$ cat src/rtl/nvme_cpl_tracker_if.sv
// Completion snoop and retire handshake bundle for nvme_cpl_tracker.
// The master side drives completions and retire requests; the tracker is the slave.
interface nvme_cpl_tracker_if #(
    parameter int ACTION_ID_BITS = 4
);
    logic                      cpl_valid;
    logic [127:0]              cpl_entry;
    logic                      ret_req;
    logic [ACTION_ID_BITS-1:0] ret_id;
    logic                      ret_done;
    logic [1:0]                ret_data;

    modport master (
        output cpl_valid,
        output cpl_entry,
        output ret_req,
        output ret_id,
        input  ret_done,
        input  ret_data
    );

    modport slave (
        input  cpl_valid,
        input  cpl_entry,
        input  ret_req,
        input  ret_id,
        output ret_done,
        output ret_data
    );
endinterface

$ cat src/rtl/nvme_cpl_tracker.sv
// Per-action NVMe completion tracker: snoops CQEs into a valid/error slot table and retires
// slots in order per action. Define NVME_TRACK_DUP_CHK_EN to drop duplicate completions (trk_dup).
module nvme_cpl_tracker #(
    parameter int ACTION_ID_BITS = 4,
    parameter int REQ_ID_BITS    = 8,
    parameter int TRACK_DEPTH    = 16,
    parameter int QID_BITS       = 4,
    parameter int ADMIN_QID_A    = 0,
    parameter int ADMIN_QID_B    = 8
) (
    input  logic                          axi_aclk,
    input  logic                          axi_aresetn,
    nvme_cpl_tracker_if.slave             cpl_if,
    output logic                          trk_init,
    output logic [(2**ACTION_ID_BITS)-1:0] trk_ready,
    output logic                          trk_err,
    output logic [127:0]                  trk_err_data,
    input  logic                          trk_err_clear,
    output logic                          trk_range_err
`ifdef NVME_TRACK_DUP_CHK_EN
    ,
    output logic                          trk_dup
`endif
);
    localparam int NUM_ACTIONS = 2**ACTION_ID_BITS;
    localparam int NUM_SLOTS   = NUM_ACTIONS * TRACK_DEPTH;
    localparam int ADDR_BITS   = $clog2(NUM_SLOTS);
    localparam int HEAD_BITS   = $clog2(TRACK_DEPTH);
    localparam int QID_LSB     = 80;
    localparam int ACT_LSB     = QID_LSB + QID_BITS;
    localparam int REQ_LSB     = ACT_LSB + ACTION_ID_BITS;

    typedef enum logic [2:0] {
        ST_INIT = 3'd0,
        ST_IDLE = 3'd1,
        ST_CLR  = 3'd2,
        ST_RD   = 3'd3,
        ST_UPD  = 3'd4
    } state_t;

    // Slots are packed action-major with no power-of-2 padding between actions.
    function automatic logic [ADDR_BITS-1:0] slot_addr(
        input logic [ACTION_ID_BITS-1:0] act,
        input logic [REQ_ID_BITS-1:0]    idx
    );
        slot_addr = ADDR_BITS'(act) * ADDR_BITS'(TRACK_DEPTH) + ADDR_BITS'(idx);
    endfunction

    state_t                    state_r;
    logic [ADDR_BITS-1:0]      init_cnt_r;
    logic [ACTION_ID_BITS-1:0] id_r;
    logic [HEAD_BITS-1:0]      head_r [NUM_ACTIONS];
    logic [1:0]                old_data_r;
    logic [1:0]                new_data_r;
    logic                      rd_hit_r;
    logic                      ret_done_r;
    logic [1:0]                ret_data_r;
    logic [1:0]                mem_r [NUM_SLOTS];

    logic [QID_BITS-1:0]       cpl_qid_s;
    logic [ACTION_ID_BITS-1:0] cpl_act_s;
    logic [REQ_ID_BITS-1:0]    cpl_req_s;
    logic [14:0]               cpl_status_s;
    logic                      cpl_acc_s;
    logic                      cpl_admin_s;
    logic                      cpl_range_s;
    logic                      cpl_trk_s;
    logic                      cpl_err_s;
    logic [ADDR_BITS-1:0]      cpl_addr_s;
    logic                      cpl_head_hit_s;
    logic                      cpl_id_hit_s;
    logic [HEAD_BITS-1:0]      head_nxt_s;
    logic [ADDR_BITS-1:0]      cur_addr_s;
    logic                      clr_en_s;
    logic [ADDR_BITS-1:0]      clr_addr_s;
    logic                      wr_en_s;
    logic [ADDR_BITS-1:0]      wr_addr_s;
    logic [1:0]                wr_data_s;
    logic [1:0]                rd_data_s;

    assign cpl_if.ret_done = ret_done_r;
    assign cpl_if.ret_data = ret_data_r;

    // Completion decode; nothing is accepted until the slot sweep has finished.
    always_comb begin
        cpl_qid_s    = cpl_if.cpl_entry[QID_LSB +: QID_BITS];
        cpl_act_s    = cpl_if.cpl_entry[ACT_LSB +: ACTION_ID_BITS];
        cpl_req_s    = cpl_if.cpl_entry[REQ_LSB +: REQ_ID_BITS];
        cpl_status_s = cpl_if.cpl_entry[127:113];
        cpl_acc_s    = cpl_if.cpl_valid & trk_init;
        cpl_admin_s  = (cpl_qid_s == QID_BITS'(ADMIN_QID_A)) ||
                       (cpl_qid_s == QID_BITS'(ADMIN_QID_B));
        cpl_range_s  = cpl_acc_s && !cpl_admin_s &&
                       ({1'b0, cpl_req_s} >= (REQ_ID_BITS+1)'(TRACK_DEPTH));
        cpl_trk_s    = cpl_acc_s && !cpl_admin_s && !cpl_range_s;
        cpl_err_s    = cpl_acc_s && (cpl_status_s != 15'd0);
        cpl_addr_s   = slot_addr(cpl_act_s, cpl_req_s);
        cpl_head_hit_s = cpl_trk_s && (cpl_req_s == REQ_ID_BITS'(head_r[cpl_act_s]));
        cpl_id_hit_s   = cpl_trk_s && (cpl_act_s == id_r) &&
                         (cpl_req_s == REQ_ID_BITS'(head_r[id_r]));
    end

    // Head pointer advance and the slot address the retire FSM is looking at.
    always_comb begin
        if (head_r[id_r] == HEAD_BITS'(TRACK_DEPTH - 1)) begin
            head_nxt_s = {HEAD_BITS{1'b0}};
        end else begin
            head_nxt_s = head_r[id_r] + HEAD_BITS'(1);
        end
        cur_addr_s = slot_addr(id_r, REQ_ID_BITS'(head_r[id_r]));
        clr_en_s   = (state_r == ST_INIT) || (state_r == ST_CLR);
        if (state_r == ST_INIT) begin
            clr_addr_s = init_cnt_r;
        end else begin
            clr_addr_s = cur_addr_s;
        end
    end

`ifdef NVME_TRACK_DUP_CHK_EN
    logic                 pipe_vld_r;
    logic [ADDR_BITS-1:0] pipe_addr_r;
    logic [1:0]           pipe_data_r;
    logic [1:0]           cur_slot_s;
    logic                 cpl_dup_s;

    // Slot contents as they will stand after this edge, including the pending write and any clear.
    always_comb begin
        if (clr_en_s && (clr_addr_s == cpl_addr_s)) begin
            cur_slot_s = 2'b00;
        end else if (pipe_vld_r && (pipe_addr_r == cpl_addr_s)) begin
            cur_slot_s = pipe_data_r;
        end else begin
            cur_slot_s = mem_r[cpl_addr_s];
        end
        cpl_dup_s = cpl_trk_s && cur_slot_s[0];
        wr_en_s   = pipe_vld_r;
        wr_addr_s = pipe_addr_r;
        wr_data_s = pipe_data_r;
    end

    // Read-before-write stage on the completion path.
    always_ff @(posedge axi_aclk or negedge axi_aresetn) begin
        if (!axi_aresetn) begin
            pipe_vld_r  <= 1'b0;
            pipe_addr_r <= {ADDR_BITS{1'b0}};
            pipe_data_r <= 2'b00;
        end else begin
            pipe_vld_r  <= cpl_trk_s && !cpl_dup_s;
            pipe_addr_r <= cpl_addr_s;
            pipe_data_r <= {(cpl_status_s != 15'd0), 1'b1};
        end
    end

    // Sticky duplicate flag; a new duplicate wins over a same-cycle clear.
    always_ff @(posedge axi_aclk or negedge axi_aresetn) begin
        if (!axi_aresetn) begin
            trk_dup <= 1'b0;
        end else if (cpl_dup_s) begin
            trk_dup <= 1'b1;
        end else if (trk_err_clear) begin
            trk_dup <= 1'b0;
        end else begin
            trk_dup <= trk_dup;
        end
    end
`else
    // Completions write straight into the slot table; duplicates overwrite.
    always_comb begin
        wr_en_s   = cpl_trk_s;
        wr_addr_s = cpl_addr_s;
        wr_data_s = {(cpl_status_s != 15'd0), 1'b1};
    end
`endif

    // Retire-side read with forwarding of a same-cycle write to the same slot.
    always_comb begin
        if (wr_en_s && (wr_addr_s == cur_addr_s)) begin
            rd_data_s = wr_data_s;
        end else begin
            rd_data_s = mem_r[cur_addr_s];
        end
    end

    // Slot table; the clear port is listed last so a retire clear beats a colliding write.
    always_ff @(posedge axi_aclk) begin
        if (wr_en_s) begin
            mem_r[wr_addr_s] <= wr_data_s;
        end
        if (clr_en_s) begin
            mem_r[clr_addr_s] <= 2'b00;
        end
    end

    // Init sweep and retire FSM with its registered handshake outputs and head pointers.
    always_ff @(posedge axi_aclk or negedge axi_aresetn) begin
        if (!axi_aresetn) begin
            state_r    <= ST_INIT;
            init_cnt_r <= {ADDR_BITS{1'b0}};
            trk_init   <= 1'b0;
            id_r       <= {ACTION_ID_BITS{1'b0}};
            old_data_r <= 2'b00;
            new_data_r <= 2'b00;
            rd_hit_r   <= 1'b0;
            ret_done_r <= 1'b0;
            ret_data_r <= 2'b00;
            for (int i = 0; i < NUM_ACTIONS; i++) begin
                head_r[i] <= {HEAD_BITS{1'b0}};
            end
        end else begin
            ret_done_r <= 1'b0;
            case (state_r)
                ST_INIT: begin
                    if (init_cnt_r == ADDR_BITS'(NUM_SLOTS - 1)) begin
                        init_cnt_r <= {ADDR_BITS{1'b0}};
                        trk_init   <= 1'b1;
                        state_r    <= ST_IDLE;
                    end else begin
                        init_cnt_r <= init_cnt_r + ADDR_BITS'(1);
                    end
                end
                ST_IDLE: begin
                    if (cpl_if.ret_req) begin
                        id_r <= cpl_if.ret_id;
                        if (trk_ready[cpl_if.ret_id]) begin
                            state_r <= ST_CLR;
                        end else begin
                            ret_done_r <= 1'b1;
                            ret_data_r <= 2'b00;
                        end
                    end
                end
                ST_CLR: begin
                    old_data_r   <= rd_data_s;
                    head_r[id_r] <= head_nxt_s;
                    state_r      <= ST_RD;
                end
                ST_RD: begin
                    ret_data_r <= old_data_r;
                    new_data_r <= rd_data_s;
                    rd_hit_r   <= cpl_id_hit_s;
                    state_r    <= ST_UPD;
                end
                ST_UPD: begin
                    ret_done_r <= 1'b1;
                    state_r    <= ST_IDLE;
                end
                default: begin
                    state_r <= ST_INIT;
                end
            endcase
        end
    end

    // Per-action head-ready flags; the retire FSM overrides the completion path for its action.
    always_ff @(posedge axi_aclk or negedge axi_aresetn) begin
        if (!axi_aresetn) begin
            trk_ready <= {NUM_ACTIONS{1'b0}};
        end else begin
            if (cpl_head_hit_s) begin
                trk_ready[cpl_act_s] <= 1'b1;
            end
            if (state_r == ST_CLR) begin
                trk_ready[id_r] <= 1'b0;
            end else if (state_r == ST_UPD) begin
                trk_ready[id_r] <= new_data_r[0] | rd_hit_r | cpl_id_hit_s;
            end
        end
    end

    // First-error capture; a new error in the clear cycle is captured rather than lost.
    always_ff @(posedge axi_aclk or negedge axi_aresetn) begin
        if (!axi_aresetn) begin
            trk_err      <= 1'b0;
            trk_err_data <= 128'd0;
        end else if (cpl_err_s && (!trk_err || trk_err_clear)) begin
            trk_err      <= 1'b1;
            trk_err_data <= cpl_if.cpl_entry;
        end else if (trk_err_clear) begin
            trk_err      <= 1'b0;
            trk_err_data <= 128'd0;
        end else begin
            trk_err      <= trk_err;
            trk_err_data <= trk_err_data;
        end
    end

    // Sticky out-of-range req_id flag.
    always_ff @(posedge axi_aclk or negedge axi_aresetn) begin
        if (!axi_aresetn) begin
            trk_range_err <= 1'b0;
        end else if (cpl_range_s) begin
            trk_range_err <= 1'b1;
        end else if (trk_err_clear) begin
            trk_range_err <= 1'b0;
        end else begin
            trk_range_err <= trk_range_err;
        end
    end
endmodule
$ cat src/flat_wrapper.sv
// flat-port wrapper written by rule: the top's interface ports become plain ports
module nvme_cpl_tracker_flat 
#(
    parameter int ACTION_ID_BITS = 4,
    parameter int REQ_ID_BITS    = 8,
    parameter int TRACK_DEPTH    = 16,
    parameter int QID_BITS       = 4,
    parameter int ADMIN_QID_A    = 0,
    parameter int ADMIN_QID_B    = 8
)
  (axi_aclk, axi_aresetn, trk_init, trk_ready, trk_err, trk_err_data, trk_err_clear, trk_range_err, cpl_if_cpl_valid, cpl_if_cpl_entry, cpl_if_ret_req, cpl_if_ret_id, cpl_if_ret_done, cpl_if_ret_data);
  nvme_cpl_tracker_if #(.ACTION_ID_BITS(ACTION_ID_BITS)) cpl_if_i ();
  input  logic axi_aclk;
  input  logic axi_aresetn;
  output logic trk_init;
  output logic [(2**ACTION_ID_BITS)-1:0] trk_ready;
  output logic trk_err;
  output logic [127:0] trk_err_data;
  input  logic trk_err_clear;
  output logic trk_range_err;
  input wire logic [$bits(cpl_if_i.cpl_valid)-1:0] cpl_if_cpl_valid;
  input wire logic [$bits(cpl_if_i.cpl_entry)-1:0] cpl_if_cpl_entry;
  input wire logic [$bits(cpl_if_i.ret_req)-1:0] cpl_if_ret_req;
  input wire logic [$bits(cpl_if_i.ret_id)-1:0] cpl_if_ret_id;
  output wire logic [$bits(cpl_if_i.ret_done)-1:0] cpl_if_ret_done;
  output wire logic [$bits(cpl_if_i.ret_data)-1:0] cpl_if_ret_data;
  assign cpl_if_i.cpl_valid = cpl_if_cpl_valid;
  assign cpl_if_i.cpl_entry = cpl_if_cpl_entry;
  assign cpl_if_i.ret_req = cpl_if_ret_req;
  assign cpl_if_i.ret_id = cpl_if_ret_id;
  assign cpl_if_ret_done = cpl_if_i.ret_done;
  assign cpl_if_ret_data = cpl_if_i.ret_data;
  nvme_cpl_tracker #(.ACTION_ID_BITS(ACTION_ID_BITS), .REQ_ID_BITS(REQ_ID_BITS), .TRACK_DEPTH(TRACK_DEPTH), .QID_BITS(QID_BITS), .ADMIN_QID_A(ADMIN_QID_A), .ADMIN_QID_B(ADMIN_QID_B)) u_core (.axi_aclk(axi_aclk), .axi_aresetn(axi_aresetn), .cpl_if(cpl_if_i), .trk_init(trk_init), .trk_ready(trk_ready), .trk_err(trk_err), .trk_err_data(trk_err_data), .trk_err_clear(trk_err_clear), .trk_range_err(trk_range_err));
endmodule
$ cat config.mk
export PLATFORM = ihp-sg13g2
export DESIGN_NAME = nvme_cpl_tracker_flat
export DESIGN_NICKNAME = d
export VERILOG_FILES = /design/src/rtl/nvme_cpl_tracker_if.sv /design/src/rtl/nvme_cpl_tracker.sv /design/src/flat_wrapper.sv
export SDC_FILE = /design/constraint.sdc
export NUM_CORES = 2
export LEC_CHECK = 0
export BUFFER_PORTS_ARGS = -buffer_cell sg13g2_buf_2
export CORE_MARGIN = 24
export CORE_UTILIZATION = 55
export DETAILED_ROUTE_END_ITERATION = 10
export PLACE_DENSITY = 0.76
export SETUP_SLACK_MARGIN = 0.05
export SLEW_MARGIN = 15
export SYNTH_ARGS = -nofsm -noshare
export SYNTH_HDL_FRONTEND = slang
export SYNTH_SLANG_ARGS = --single-unit
$ cat constraint.sdc
create_clock -name axi_aclk -period 4.5 [get_ports axi_aclk]
set_input_delay 0.225 -clock axi_aclk [delete_from_list [all_inputs] [get_ports axi_aclk]]
set_output_delay 0.225 -clock axi_aclk [all_outputs]
set_load 0.02 [all_outputs]
==> reports/summary.txt <==
run status: finished with violations
failing checks: max-fanout violations
drc violations: 0
Overall Power: 15200 uW
pin count of the biggest net entering global routing: 17
worst path required time: 4740 ps
sequential cell area fraction in the yosys report: 0.511
I/O pin count: 287
area leader, netlist: dfrbpq_1
Least-Margin Pin Slew: 1100 ps
hold crit path type: in2reg
clk slew on worst S/H paths: 30 ps
CTS tree: done
share of cells above drive strength 1: 0.0841
fmax: 269 MHz
Worst setup SP type: flop
Die Ht: 409 um
htree depth: 4
die area: 0.167 mm^2
Tmin final: 3710 ps
row cnt: 94
syn avg cell area: 17.6 um^2
top-count cell post-synth: dfrbpq_1
Root Buffer: buf_16
Syn Inst Count: 4073
Power Dens Cells: 180 mW/mm^2
synthesized flop and latch total: 745
Area Growth Syn to Fin: 17.9%
Metal4 wire len: 22800 um
wl on Metal2: 91400 um
1st-iter DRT viols: 3957
Synth area leaders: dfrbpq_1 51%, mux4_1 6.7%, o21ai_1 6.0%, a21oi_1 6.0%, a22oi_1 4.9%
post-CTS sizing: 0
first-pass iteration count of the detailed router: 5
Post-synth top cells: 745 x dfrbpq_1, 475 x o21ai_1, 470 x a21oi_1
Vias: 38000
Final Hold Vio Count: 0
CP Class: reg2reg
WP data arrival: 3950 ps
CTS Sinks: 745
Synth warnings: 1
share of the synthesized area in the top cell type: 0.511
max-fanout violation count: 1
Top FF cell, synth: dfrbpq_1
I/O Buffers: 286
starting density of the core: 0.558
CTS Buf Count: 111
Sum Neg Setup Slack: 0 ps
Final Cycle Share: 0.825
Crit path max-delay family: buffers and inverters
worst-path cell chain: buf_1 -> mux4_1 -> a22oi_1 -> and2_1 -> buf_1 -> buf_1 -> buf_1 -> mux4_1 -> nand2b_1 -> a22oi_1 -> nand4_1 -> nor4_2 -> nand4_1 -> mux2_1
Congestion Overflow GR: 0
register area: 0.0365 mm^2
fillers: 5939
Slew headroom: 0.563
buffer and inverter count on the worst path: 4
clock skew: 36.4 ps
Clock Path Buffers: 3
Max IR drop VDD: 5.26 mV
Slew Limit Fails: 0
RSZ-0062 raised after global routing: no
GRT Util Overall: 0.157
# Post-CTS Setup Buffers: 0
CP endpoint kind: flop
vias in the first global route: 35300
Synth cell types: 36
placed wire-length estimate: 154000 um
Final ANT Viol Nets: 0
# nets final: 5274
Crit Path Max Fanout: 8
most frequent cell on the critical path: buf_1
well tap count: 0
drt via density: 7.39
final WL: 211000 um
global-route wire length before repair: 297000 um
area of the multi-input gates: 0.0293 mm^2
initial antenna violation count: 0
Die W: 409 um
wire per inst: 41.0 um
core area: 0.128 mm^2
Clock Latency Late Sink: 370 ps
Metal3 WL: 94600 um
Critical-path top delay cell: buf_1
Pleak: 3.31 uW
MaxCap Viol Count: 0
Placer Congestion: 0.597
Worst path max stage delay: 370 ps
diode count: 0
Post-Syn Area: 0.0715 mm^2
Final setup viols: 0
==> metal layers <==
layer,GRT usage,share of wire,up-vias
Metal1,-,-,16900
Metal2,0.364,0.43,18100
Metal3,0.252,0.45,2808
Metal4,0.0214,0.11,164
Metal5,0.00300,0.0093,-
==> tightest hold or removal path, cell delays in order <==
cell	delay, ps
buf_2	60
nand2_1	60
nand2_1	50
a21oi_1	50
==> flip-flops by register name, summed over array words and instances (netlist names), 2 cells and up <==
register / cells
u_core.trk_ready: 16
u_core.head_r: 64
u_core.old_data_r: 2
u_core.state_r: 3
u_core.trk_err_data: 128
u_core.mem_r: 512
u_core.id_r: 4
u_core.cpl_if.ret_data: 2
u_core.init_cnt_r: 8
==> layout make-up <==
type,instances,share of cell area
sequential,745,0.433
multi-input combinational,2676,0.348
timing repair buffer,1017,0.109
clock buffer,114,0.0614
tie,512,0.0441
inverter,74,0.00478
clock inverter,1,0.0000646
==> metrics by stage <==
stage / instance area (um^2) / hold slack (ps) / utilization / cells / setup slack (ps)
6_report: 84300 / 139 / 0.658 / 5139 / 788
4_1_cts: 84100 / 11.5 / 0.657 / 5129 / 913
5_1_grt: 84300 / 2.65 / 0.658 / 5139 / 626
3_5_place_dp: 77000 / 274 / 0.601 / 4896 / 941
3_3_place_gp: 77000 / 270 / 0.601 / 4896 / 963
2_1_floorplan: 75200 / 261 / - / 4584 / 2420
==> repair_timing <==
item	4_1_cts	5_1_grt
endpoints found under the setup margin	0	0
hold endpoints to repair	118	14
hold buffers	118	10
==> layout by cell type (no fill, tap or decap) <==
cell type / netlist / final
nand3_1: 289 / 289
buf_8: 23 / 1
nor2_2: 2 / 2
buf_1: 369 / 576
buf_2: 152 / 308
or4_1: 3 / 3
a221oi_1: 46 / 46
and4_1: 2 / 2
or3_1: 4 / 4
nor4_1: 12 / 12
buf_16: 6 / 114
dfrbpq_1: 745 / 745
and2_1: 26 / 26
buf_4: 27 / 4
nand3b_1: 3 / 3
nor2b_1: 14 / 14
a21o_1: 5 / 5
nand4_1: 17 / 17
mux4_1: 125 / 125
mux2_1: 121 / 121
nor2_1: 131 / 131
xnor2_1: 20 / 20
inv_1: 74 / 75
a22oi_1: 325 / 325
nand2b_1: 168 / 168
nor2b_2: 1 / 1
and3_1: 4 / 4
tiehi: 1 / 512
xor2_1: 6 / 6
nand2_1: 320 / 320
nand2_2: 1 / 1
a21oi_1: 470 / 470
or2_1: 34 / 34
nor3_1: 51 / 51
nor4_2: 1 / 1
o21ai_1: 475 / 475
dlygate4sd3_1: 0 / 128
==> logic make-up after synthesis <==
| kind of cell | Yosys count | synth area share |
|---|---|---|
| compound gates | 1321 | 0.179 |
| xor+xnor | 26 | 0.00528 |
| buf+inv | 651 | 0.0793 |
| flops | 745 | 0.511 |
| mux | 246 | 0.0973 |
| other cells | 1 | 0.000102 |
| simple gates | 1083 | 0.128 |
==> final timing paths <==
check	depth (start not counted)	startpoint	slack (ps)	endpoint
max	14	u_core.id_r[1]	790	u_core.old_data_r[0]
min	4	cpl_if_ret_req	140	u_core.state_r[0]
max reg2reg	14	u_core.id_r[1]	790	u_core.old_data_r[0]
min reg2reg	2	u_core.mem_r[248][0]	280	u_core.mem_r[248][0]
max in group asynchronous	7	axi_aresetn	2800	u_core.trk_ready[4]
min in group asynchronous	2	axi_aresetn	480	u_core.trk_err_data[28]
==> power breakdown <==
group / total (uW) / internal, uW / switching [uW]
combinational: 569 / 224 / 344
clock: 5700 / 3680 / 2020
sequential: 8920 / 8920 / 3.72
No activity file was read; power rests on OpenSTA's default activity.
